$ cat src/rtl/seg_scan_decoder.sv
// Two-digit multiplexed 7-segment scan decoder with frame debounce.
// Optional macro HEX_DECODE_EN adds the A-F glyphs to the code table.
//
// Ports:
//   clk        : rising-edge clock
//   nRST       : asynchronous active-low reset
//   nEN        : active-low block enable (synchronous)
//   seg_in     : sampled segment bus {g,f,e,d,c,b,a}, active-high
//   digit_sel  : 0 = digit A on seg_in, 1 = digit B
//   seg_strobe : one-cycle qualifier for seg_in/digit_sel
//   A_out      : last committed value of digit A
//   B_out      : last committed value of digit B
//   valid      : one-cycle pulse when A_out/B_out update
//   err        : one-cycle pulse on illegal frame or out-of-order strobe
module seg_scan_decoder #(
    parameter int STABLE_FRAMES = 2
) (
    input  logic       clk,
    input  logic       nRST,
    input  logic       nEN,
    input  logic [6:0] seg_in,
    input  logic       digit_sel,
    input  logic       seg_strobe,
    output logic [3:0] A_out,
    output logic [3:0] B_out,
    output logic       valid,
    output logic       err
);

    if (STABLE_FRAMES < 1 || STABLE_FRAMES > 15) begin : g_bad_param
        $error("STABLE_FRAMES must be in 1..15");
    end

    localparam logic [3:0] SAT = 4'(STABLE_FRAMES - 1);

    typedef enum logic [1:0] {
        SCAN_A = 2'd0,
        SCAN_B = 2'd1,
        COMMIT = 2'd2
    } state_e;

    // Returns {legal, value}; value is 0 when illegal.
    function automatic logic [4:0] decode(input logic [6:0] s);
        logic [4:0] r;
        case (s)
            7'h3F:   r = {1'b1, 4'h0};
            7'h06:   r = {1'b1, 4'h1};
            7'h5B:   r = {1'b1, 4'h2};
            7'h4F:   r = {1'b1, 4'h3};
            7'h66:   r = {1'b1, 4'h4};
            7'h6D:   r = {1'b1, 4'h5};
            7'h7D:   r = {1'b1, 4'h6};
            7'h07:   r = {1'b1, 4'h7};
            7'h7F:   r = {1'b1, 4'h8};
            7'h6F:   r = {1'b1, 4'h9};
`ifdef HEX_DECODE_EN
            7'h77:   r = {1'b1, 4'hA};
            7'h7C:   r = {1'b1, 4'hB};
            7'h39:   r = {1'b1, 4'hC};
            7'h5E:   r = {1'b1, 4'hD};
            7'h79:   r = {1'b1, 4'hE};
            7'h71:   r = {1'b1, 4'hF};
`endif
            default: r = 5'd0;
        endcase
        return r;
    endfunction

    state_e     state_q,    state_d;
    logic [4:0] cand_a_q,   cand_a_d;
    logic [4:0] cand_b_q,   cand_b_d;
    logic       prev_vld_q, prev_vld_d;
    logic [3:0] prev_a_q,   prev_a_d;
    logic [3:0] prev_b_q,   prev_b_d;
    logic [3:0] stab_q,     stab_d;
    logic [3:0] a_out_q,    a_out_d;
    logic [3:0] b_out_q,    b_out_d;
    logic       valid_q,    valid_d;
    logic       err_q,      err_d;

    logic [4:0] dec;
    logic       legal;
    logic       same;
    logic       load;

    assign dec   = decode(seg_in);
    assign legal = cand_a_q[4] & cand_b_q[4];
    assign same  = prev_vld_q
                 && (prev_a_q == cand_a_q[3:0])
                 && (prev_b_q == cand_b_q[3:0]);

    always_comb begin
        state_d    = state_q;
        cand_a_d   = cand_a_q;
        cand_b_d   = cand_b_q;
        prev_vld_d = prev_vld_q;
        prev_a_d   = prev_a_q;
        prev_b_d   = prev_b_q;
        stab_d     = stab_q;
        a_out_d    = a_out_q;
        b_out_d    = b_out_q;
        valid_d    = 1'b0;
        err_d      = 1'b0;
        load       = 1'b0;

        if (nEN) begin
            state_d    = SCAN_A;
            stab_d     = 4'd0;
            prev_vld_d = 1'b0;
        end else begin
            case (state_q)
                SCAN_A: begin
                    if (seg_strobe) begin
                        if (!digit_sel) begin
                            cand_a_d = dec;
                            state_d  = SCAN_B;
                        end else begin
                            err_d = 1'b1;
                        end
                    end
                end
                SCAN_B: begin
                    if (seg_strobe) begin
                        if (digit_sel) begin
                            cand_b_d = dec;
                            state_d  = COMMIT;
                        end else begin
                            // resync to the newest A digit
                            cand_a_d = dec;
                            err_d    = 1'b1;
                        end
                    end
                end
                COMMIT: begin
                    state_d = SCAN_A;
                    if (!legal) begin
                        err_d      = 1'b1;
                        stab_d     = 4'd0;
                        prev_vld_d = 1'b0;
                    end else if (same) begin
                        if (stab_q != SAT) begin
                            stab_d = stab_q + 4'd1;
                        end
                        // update only on the step that reaches SAT;
                        // with SAT==0 every legal frame updates
                        load = (SAT == 4'd0)
                            || ((stab_q != SAT)
                            && ((stab_q + 4'd1) == SAT));
                    end else begin
                        stab_d     = 4'd0;
                        prev_vld_d = 1'b1;
                        prev_a_d   = cand_a_q[3:0];
                        prev_b_d   = cand_b_q[3:0];
                        load       = (SAT == 4'd0);
                    end
                    if (load) begin
                        a_out_d = cand_a_q[3:0];
                        b_out_d = cand_b_q[3:0];
                        valid_d = 1'b1;
                    end
                end
                default: state_d = SCAN_A;
            endcase
        end
    end

    always_ff @(posedge clk or negedge nRST) begin
        if (!nRST) begin
            state_q    <= SCAN_A;
            cand_a_q   <= 5'd0;
            cand_b_q   <= 5'd0;
            prev_vld_q <= 1'b0;
            prev_a_q   <= 4'd0;
            prev_b_q   <= 4'd0;
            stab_q     <= 4'd0;
            a_out_q    <= 4'd0;
            b_out_q    <= 4'd0;
            valid_q    <= 1'b0;
            err_q      <= 1'b0;
        end else begin
            state_q    <= state_d;
            cand_a_q   <= cand_a_d;
            cand_b_q   <= cand_b_d;
            prev_vld_q <= prev_vld_d;
            prev_a_q   <= prev_a_d;
            prev_b_q   <= prev_b_d;
            stab_q     <= stab_d;
            a_out_q    <= a_out_d;
            b_out_q    <= b_out_d;
            valid_q    <= valid_d;
            err_q      <= err_d;
        end
    end

    assign A_out = a_out_q;
    assign B_out = b_out_q;
    assign valid = valid_q;
    assign err   = err_q;

endmodule

$ cat config.mk
export PLATFORM = ihp-sg13g2
export DESIGN_NAME = seg_scan_decoder
export DESIGN_NICKNAME = d
export VERILOG_FILES = /design/src/rtl/seg_scan_decoder.sv
export SDC_FILE = /design/constraint.sdc
export NUM_CORES = 1
export LEC_CHECK = 0
export BUFFER_PORTS_ARGS = -buffer_cell sg13g2_buf_4
export CAP_MARGIN = 0
export CORE_ASPECT_RATIO = 1.2
export CORE_MARGIN = 17
export CORE_UTILIZATION = 57
export DETAILED_ROUTE_END_ITERATION = 6
export PLACE_DENSITY = 0.91
export SYNTH_ARGS = -nofsm -noshare
export SYNTH_HDL_FRONTEND = slang
export SYNTH_SLANG_ARGS = --single-unit
export TNS_END_PERCENT = 50
$ cat constraint.sdc
create_clock -name clk -period 1.75 [get_ports clk]
set_clock_uncertainty 0.15 [all_clocks]
set_input_delay 0.175 -clock clk [delete_from_list [all_inputs] [get_ports clk]]
set_output_delay 0.175 -clock clk [all_outputs]
set_load 0.02 [all_outputs]
==> results.json, run 1 <==
{
  "synth-compound-area-share_pct": 7.20,
  "ys.flop_type": "dfrbpq_1",
  "arrival_ps": 1590,
  "cpLargestDelayFamily": "simple AND/OR/NAND/NOR gates",
  "p_leak_nw": 130,
  "ys_ff_latch": 35,
  "min_from": "digit_sel",
  "cts_tree": "done",
  "rsz0062_at_grt": "false",
  "clock_latency_ps": 220,
  "yosys.area_share.xor_xnor_pct": 3.66,
  "cp_max_fo": 8,
  "routedWlPerCell_microns": 25.4,
  "outcome": "finished clean",
  "die_h_microns": 116,
  "vias": 1339,
  "first_pass_iters": 4,
  "grt_pass1_vias": 1343,
  "setup_viol": 0,
  "relSlewSlack_pct": 86.6,
  "ioPinCount": 22,
  "numCtsBuffers": 9,
  "cp-start-kind": "input pin",
  "postLayoutCoreUtil_pct": 69.0,
  "endpoint_kind": "flip-flop",
  "worstHoldPathCells": 3,
  "yosys_warnings": 1,
  "fill_cells": 235,
  "slowest_delay_ps": 360,
  "grt_first_pass_wirelength_mm": 8.38,
  "cp_slowest_cell": "dlygate4sd3_1",
  "wl_metal4_microns": 136,
  "synth_mux_area_share_pct": 14.3,
  "cp_common_cell": "buf_4",
  "drv_fanout": 0,
  "start_util_pct": 59.1,
  "worst_slew_pin_slew_ps": 337,
  "antenna_left": 0,
  "routed_wl_mm": 5.17,
  "antenna_found_initial": 0,
  "chipWidth_microns": 102,
  "netlist_area_sq_um": 3170,
  "synth_cells": 161,
  "r2r_cells": 5,
  "vias_per_cell": 6.60,
  "cellPowerDensity_nw_per_um2": 424,
  "ir_drop_mv": 2.28,
  "track_usage_pct": 6.46,
  "grt.overflow.total": 0,
  "synth-simple-area-share_pct": 19.3,
  "critPathRequiredTime_ps": 1700,
  "rows": 21,
  "stdcell_area_sq_um": 3710,
  "synth_comb_area_leader": "simple AND/OR/NAND/NOR gates",
  "ys_types": 27,
  "taps": 0,
  "clkSlewWorstSetupHoldPaths_ps": 40,
  "cts.path.max_buffers": 2,
  "cts.htree.levels": 3,
  "routed-wl-metal3_mm": 1.97,
  "worstPathCellList": "dlygate4sd3_1, buf_4, nand3b_1, or4_1, nor4_2, nand4_1, buf_4, mux2_1",
  "min_period_ps": 1650,
  "crit_cells": 8,
  "cp-startpoint": "nEN",
  "min_path_type": "input pin to flip-flop",
  "synth_area_per_cell_sq_um": 19.7,
  "place_congestion": 0.507,
  "diodes": 0,
  "r2r-start": "cand_a_q[0]",
  "layout.nets": 212,
  "core-area_sq_um": 5370,
  "drcViolationCount": 0,
  "dp_hpwl_mm": 3.89,
  "final-seq-area_sq_um": 1710,
  "slew_viol_final": 0,
  "die_area_sq_um": 11800,
  "worstSetupPathType": "input pin to flip-flop",
  "root_buffer": "buf_4",
  "drt-metal2-wl_mm": 3.06,
  "cts.sinks": 35,
  "crit_buf_inv": 3,
  "timing.fmax_mhz": 607,
  "multi_input_area_sq_um": 1410,
  "seq_area_frac_synth_pct": 54.0,
  "drtIter0Drc": 121,
  "syn_nets": 173,
  "drive_gt1_share_pct": 16.7,
  "max_cap_violations": 0,
  "hold_viol": 0,
  "placed_cell_area_sq_um": 3510,
  "worst_slack_ps": 103,
  "cts_setup_buffers": 0,
  "period_share_pct": 94.1,
  "area.growth.synth_to_final_pct": 16.8,
  "numPortBuffers": 21,
  "setup_tns_ps": 0,
  "place_ws_ps": 202,
  "grt_start_max_net_pins": 9
}
worst register-to-register path, stage by stage (launching register included):
cell and delay (ps):
dfrbpq_1 250, xnor2_1 130, and4_1 190, nand3_1 250
and2_1 200, mux2_1 160
cells in the mapped netlist, types with 4 or more instances:
cell type	n	area, sq um
o21ai_1	11	99.8
nand2b_1	8	72.6
and2_1	4	36.3
inv_1	5	27.2
a21o_1	4	50.8
nand2_1	7	50.8
nand4_1	5	54.4
dfrbpq_1	35	1710
nor2_1	9	65.3
xor2_1	4	58.1
a21oi_1	5	45.4
nor2b_1	4	36.3
mux2_1	25	454
nand3_1	6	54.4
xnor2_1	4	58.1
nor3_1	7	63.5
final cells by class:
type / count / area share, %
Clock buffer: 9 / 3.53
Sequential cell: 35 / 46.3
Timing Repair Buffer: 30 / 10.7
Multi-Input combinational cell: 119 / 38.1
Clock inverter: 5 / 0.735
Inverter: 5 / 0.735
path summary, 6_finish.rpt:
path	to	slack [ps]
setup / recovery	A_out[0]	100
hold / removal	state_q[0]	40
setup reg to reg	prev_a_q[2]	300
hold reg to reg	cand_b_q[4]	150
max in group asynchronous	prev_vld_q	750
min in group asynchronous	B_out[3]	400
power by group:
part / internal (mW) / total [mW] / switching (mW)
Combinational: 0.0403 / 0.0844 / 0.0441
Sequential: 1.10 / 1.10 / 0.00803
Clock: 0.197 / 0.383 / 0.186
timing repair:
| item | in CTS | in global routing |
|---|---|---|
| resized for setup | 0 | 2 |
| endpoints found under the hold margin | 1 | 1 |
| hold buffers | 1 | 1 |
| endpoints found under the setup margin | 0 | 8 |
per-stage QoR:
stage               total power, mW  std cells  hold slack (ps)
detailed placement             1.20        187              138
floorplan                      1.15        161             80.9
global placement               1.19        187              137
finish                         1.57        203             35.9
global route                   1.62        203             28.4
CTS                            1.58        202             9.84
per-layer routing:
layer	global-route usage [%]	part of all wire (%)
Metal3	8.33	38
Metal2	19.0	59
Metal4	0	2.6
Metal5	0	0
placed cells by master (no fill, tap or decap), types with 2 or more instances in the layout:
cell type      count
dfrbpq_1          35
buf_4             31
mux2_1            25
o21ai_1           11
inv_1             10
nor2_1             9
nand2b_1           8
nand2_1            7
nor3_1             7
nand3_1            6
buf_1              6
nand4_1            5
a21oi_1            5
xor2_1             4
xnor2_1            4
nor2b_1            4
and2_1             4
a21o_1             4
nand3b_1           3
a22oi_1            3
and3_1             2
or4_1              2
nor4_1             2
dlygate4sd3_1      2
cell families after synthesis:
| family | Yosys count |
|---|---|
| xor+xnor | 8 |
| compound gates | 23 |
| simple gates | 63 |
| buf+inv | 7 |
| flops | 35 |
| mux | 25 |
flip-flops by register name (all words and copies together) (netlist names):
register,cells
prev_b_q,4
valid,1
prev_vld_q,1
state_q,2
stab_q,4
B_out,4
cand_a_q,5
A_out,4
prev_a_q,4
cand_b_q,5
err,1
Power figures use the tool's default switching activity.
==> run 2: changes to the inputs <==
ABC_AREA = 1   (was not set)
CORE_UTILIZATION = 58   (was 57)
CTS_CLUSTER_DIAMETER = 40   (was not set)
==> results.json, run 2 <==
{
  "outcome": "finished clean",
  "worstSetupPathType": "input pin to flip-flop",
  "synth_cells": 233,
  "stdcell_count": 279,
  "cts.path.max_buffers": 2,
  "core-area_sq_um": 5520,
  "drcViolationCount": 0,
  "netlist_area_sq_um": 3420,
  "layout.nets": 288,
  "ir_drop_mv": 5.32,
  "grt_pass1_vias": 1481,
  "ioPinCount": 22,
  "timing.fmax_mhz": 653,
  "postLayoutCoreUtil_pct": 71.5,
  "synth_area_leaders": "dfrbpq_1 (50%), nand2_1 (9.8%), nor2_1 (5.9%)",
  "clock_latency_ps": 220,
  "worst_slew_pin_slew_ps": 299,
  "die_h_microns": 118,
  "root_buffer": "buf_4",
  "setup_viol": 0,
  "critPathRequiredTime_ps": 1690,
  "antenna_found_initial": 0,
  "drt-metal2-wl_mm": 3.19,
  "dp_hpwl_mm": 4.32,
  "place_congestion": 0.491,
  "slowest_delay_ps": 360,
  "grt.overflow.total": 0,
  "max_cap_violations": 0,
  "chipWidth_microns": 104,
  "cp-start-kind": "input pin",
  "dp_cells": 262,
  "final_cell_mix": "nand2_1 (46), dfrbpq_1 (35), buf_4 (30)",
  "synth_common_cells": "nand2_1 (46), dfrbpq_1 (35), nor2_1 (28)",
  "seqPwrFrac_pct": 67.9,
  "cellPowerDensity_nw_per_um2": 424,
  "drtIter0Drc": 150,
  "grt_start_max_net_pins": 9,
  "min_period_ps": 1530,
  "intPower_mw": 1.37,
  "area.growth.synth_to_final_pct": 15.7,
  "swShare_pct": 18.3,
  "track_usage_pct": 6.77,
  "cp_max_fo": 8,
  "routed-wl-metal3_mm": 2.31,
  "clkPwrFrac_pct": 23.2,
  "synth_top_area_cell": "dfrbpq_1",
  "cts-resized-gates": 0,
  "hold_viol": 0,
  "diodes": 0,
  "routed_wl_mm": 6.15,
  "ys_types": 25,
  "top_regs": "cand_a_q x5, cand_b_q x5",
  "ys.flop_type": "dfrbpq_1",
  "rr_endpoint": "A_out[1]",
  "arrival_ps": 1480,
  "wl_metal4_microns": 657,
  "clkSlewWorstSetupHoldPaths_ps": 40,
  "cts.sinks": 35,
  "switching_power_mw": 0.306,
  "numCtsBuffers": 9,
  "synth_top_area_share_pct": 50.2,
  "final_common_cell": "nand2_1",
  "worstPathCellList": "dlygate4sd3_1, buf_4, nor3_1, nand3_1, nor2_2, buf_1, nor2_1, a21oi_1",
  "drv_fanout": 0,
  "whs_ps": 19.9,
  "power_frac_comb_pct": 8.9,
  "first_pass_iters": 4,
  "r2r-start": "cand_b_q[2]",
  "yosys_warnings": 1,
  "endpoint_kind": "flip-flop",
  "worstHoldPathCells": 3,
  "period_share_pct": 87.6,
  "cpLargestDelayFamily": "buffers and inverters",
  "cp_slowest_cell": "dlygate4sd3_1",
  "yosysMostFrequentCell": "nand2_1",
  "p_leak_nw": 122,
  "numPortBuffers": 21,
  "routedWlPerCell_microns": 22.1,
  "min_to": "state_q[1]",
  "ys_ff_latch": 35,
  "cts_tree": "done",
  "syn_nets": 245,
  "setup_tns_ps": 0,
  "taps": 0,
  "rows": 21,
  "seq_area_frac_synth_pct": 50.2,
  "vias": 1697,
  "drive_gt1_share_pct": 19.0,
  "rsz0062_at_grt": "false",
  "min_from": "digit_sel",
  "cts.htree.levels": 3,
  "relSlewSlack_pct": 88.1,
  "crit_buf_inv": 3,
  "grt_first_pass_wirelength_mm": 9.05,
  "rrSetupSlack_ps": 220,
  "synth_area_per_cell_sq_um": 14.7,
  "start_util_pct": 61.8,
  "min_path_type": "input pin to flip-flop",
  "die_area_sq_um": 12300,
  "r2r_cells": 11,
  "vias_per_cell": 6.08,
  "slew_viol_final": 0,
  "antenna_left": 0
}
run 2: cell types whose count changed in the layout (fill, tap and decap cells not counted), sizes merged, moves of 3 or more:
cell,previous run,this run
a22oi,3,0
nand2b,8,3
nor2,10,32
nand3,6,12
a21oi,5,12
o21ai,11,18
inv,10,36
nand2,7,56
buf,37,41
a21o,4,0
mux2,25,1
run 2: tightest hold or removal path, delay by kind of cell:
family                 cells  cell delay [ps]
buffers and inverters      2              110
and+or+nand+nor            1               60
run 2: final cells by class:
class	instances	area, sq um
sequential	35	1710
fill	254	1570
multi-input combinational	164	1460
timing repair buffer	35	434
inverter	31	189
clock buffer	9	131
clock inverter	5	27.2
run 2: cells by family (layout without fill, tap and decap cells):
kind of cell / count (synthesis) / count (layout) / share of synthesized area, %
and+or+nand+nor: 126 / 126 / 31.2
AOI/OAI and AO/OA: 30 / 30 / 7.97
buffers and inverters: 34 / 80 / 7.17
xor gates and xnor gates: 7 / 7 / 2.97
muxes: 1 / 1 / 0.531
DFF: 35 / 35 / 50.2
run 2: timing repair:
| action | 4_1_cts | 5_1_grt |
|---|---|---|
| setup buffers | 0 | 0 |
| hold buffers | 2 | 1 |
| endpoints found under the hold margin | 1 | 2 |
run 2: worst max-delay path by stage:
| stage | startpoint | end | slack, ps | cells past startpoint |
|---|---|---|---|---|
| 4_1_cts | nEN | A_out[1] | 260 | 8 |
| 2_1_floorplan | cand_b_q[2] | A_out[2] | 560 | 11 |
| 5_1_grt | cand_b_q[2] | A_out[1] | 70 | 11 |
| 3_5_place_dp | cand_b_q[2] | A_out[1] | 340 | 11 |
| 6_report | nEN | A_out[1] | 220 | 8 |
| 3_3_place_gp | cand_a_q[2] | prev_b_q[2] | 430 | 7 |
run 2: stage by stage:
step                      power (mW)  setup slack [ps]  cell area (sq um)
after floorplan                 1.23               556               3420
after global placement          1.28               428               3740
after detailed placement        1.28               341               3740
after CTS                       1.66               262               3940
after global routing            1.73              66.5               3950
final                           1.67               218               3950
run 2: routing by layer:
layer | vias up | global-route usage (%) | part of all wire, %
Metal1 | 862 | - | -
Metal2 | 752 | 18.8 | 52
Metal3 | 83 | 9.01 | 37
Metal4 | 0 | 0.590 | 11
Metal5 | - | 0 | 0
run 2: power by group through the flow:
stage	sequential (mW)	clock, mW	combinational (mW)
after global placement	1.15	0	0.131
after global routing	1.14	0.425	0.166
after CTS	1.14	0.384	0.141
after detailed placement	1.15	0	0.136
after floorplan	1.14	0	0.0843
final	1.14	0.388	0.150
==> run 3: changes to the inputs <==
CORE_UTILIZATION = 60   (was 58)
PLACE_DENSITY = 0.94   (was 0.91)
clock period = 1.9 ns   (was 1.75 ns; I/O delays follow)
==> results.json, run 3 (synthesis results as in run 2) <==
{
  "antenna_left": 0,
  "numCtsBuffers": 9,
  "switching_power_mw": 0.266,
  "vias_per_cell": 5.83,
  "dp_hpwl_mm": 4.42,
  "fill_cells": 245,
  "cts_tree": "done",
  "cts.sinks": 35,
  "grt_pass1_vias": 1526,
  "numPortBuffers": 21,
  "antenna_found_initial": 0,
  "drcViolationCount": 0,
  "final_common_cell": "nand2_1",
  "outcome": "finished clean",
  "relSlewSlack_pct": 89.2,
  "cp_common_cell": "o21ai_1",
  "routed_wl_mm": 5.58,
  "setup_tns_ps": 0,
  "vias": 1615,
  "intPower_mw": 1.26,
  "rows": 21,
  "layout.nets": 286,
  "drive_gt1_share_pct": 19.1,
  "min_period_ps": 1510,
  "stdcell_count": 277,
  "place_ws_ps": 477,
  "worst_slew_pin_slew_ps": 271,
  "max_cap_violations": 0,
  "cp_max_fo": 8,
  "top_regs": "cand_a_q x5, cand_b_q x5",
  "diodes": 0,
  "setup_viol": 0,
  "ir_drop_mv": 3.61,
  "core-area_sq_um": 5410,
  "cp-start-kind": "input pin",
  "start_util_pct": 63.1,
  "endpoint_kind": "flip-flop",
  "cts.htree.levels": 3,
  "arrival_ps": 1440,
  "cp_slowest_cell": "dlygate4sd3_1",
  "min_path_type": "input pin to asynchronous set/reset pin",
  "worstSetupPathType": "input pin to flip-flop",
  "critPathRequiredTime_ps": 1840,
  "period_share_pct": 79.4,
  "clock_latency_ps": 220,
  "die_area_sq_um": 12000,
  "drtIter0Drc": 117,
  "final_cell_mix": "nand2_1 (46), dfrbpq_1 (35), buf_4 (30)",
  "place_congestion": 0.483,
  "worst_slack_ps": 392,
  "p_leak_nw": 116,
  "routedWlPerCell_microns": 20.1,
  "grt_first_pass_wirelength_mm": 9.22,
  "power_frac_comb_pct": 8.4,
  "slowest_delay_ps": 360,
  "cellPowerDensity_nw_per_um2": 388,
  "first_pass_iters": 4,
  "clkPwrFrac_pct": 23.1,
  "track_usage_pct": 6.99,
  "dp_cells": 261,
  "cts.path.max_buffers": 2,
  "area.growth.synth_to_final_pct": 15.0,
  "slew_viol_final": 0,
  "die_h_microns": 117,
  "grt.overflow.total": 0,
  "placed_cell_area_sq_um": 3740,
  "stdcell_area_sq_um": 3930,
  "worstPathCellList": "dlygate4sd3_1, buf_4, nor3_1, inv_1, nor2_1, o21ai_1, buf_1, o21ai_1",
  "grt_start_max_net_pins": 9,
  "rrSetupSlack_ps": 440,
  "taps": 0,
  "swShare_pct": 17.4,
  "clkSlewWorstSetupHoldPaths_ps": 40,
  "hold_viol": 0,
  "chipWidth_microns": 103,
  "rsz0062_at_grt": "false",
  "seqPwrFrac_pct": 68.6,
  "root_buffer": "buf_4",
  "drv_fanout": 0,
  "ioPinCount": 22,
  "timing.fmax_mhz": 663
}
==> run 3: power groups by stage <==
stage                     Combinational (mW)  Clock, mW  Sequential (mW)
after floorplan                       0.0776          0             1.05
after global placement                 0.121          0             1.05
after detailed placement               0.124          0             1.06
after CTS                              0.127      0.356             1.05
after global routing                   0.143      0.384             1.05
final                                  0.128      0.352             1.05
==> run 3: cell type report <==
type	count	area [sq um]	share of cell area, %
clock buffers	9	131	3.33
clock inverters	5	27.2	0.693
inverters	31	189	4.80
multi-input cells	164	1460	37.1
flip-flops and latches	35	1710	43.6
repair buffers	33	410	10.4
==> run 3: final timing paths <==
kind,start,end,cells past startpoint
max,nEN,prev_b_q[1],8
min,nRST,prev_b_q[1],1
max reg2reg,cand_a_q[2],prev_b_q[1],7
min reg2reg,stab_q[3],stab_q[3],2
max in group asynchronous,nRST,A_out[3],2
min in group clk,digit_sel,state_q[1],3
==> run 3: metrics by stage <==
step	hold WS, ps	utilization (%)	power [mW]
2_1_floorplan	92.7	-	1.13
3_3_place_gp	132	69.1	1.18
3_5_place_dp	142	69.1	1.18
4_1_cts	22.4	72.6	1.53
5_1_grt	7.23	72.6	1.58
6_report	27.5	72.6	1.53
==> run 3: per-layer routing <==
metal,global-route usage (%),up-vias,routed length [microns]
Metal5,0,-,0
Metal4,0,0,217
Metal3,9.20,49,2130
Metal2,20.3,704,3220
Metal1,-,862,-
==> run 3: what timing repair did <==
| action | in CTS | in global routing |
|---|---|---|
| hold endpoints to repair | 1 | 0 |
| setup buffers | 0 | 0 |
| hold buffers | 2 | 0 |
| gates resized for setup | 0 | 0 |
==> run 3: critical path, delay by kind of cell <==
kind	cells	cell delay [ps]
compound gates	2	280
buf+inv	4	700
simple gates	2	270
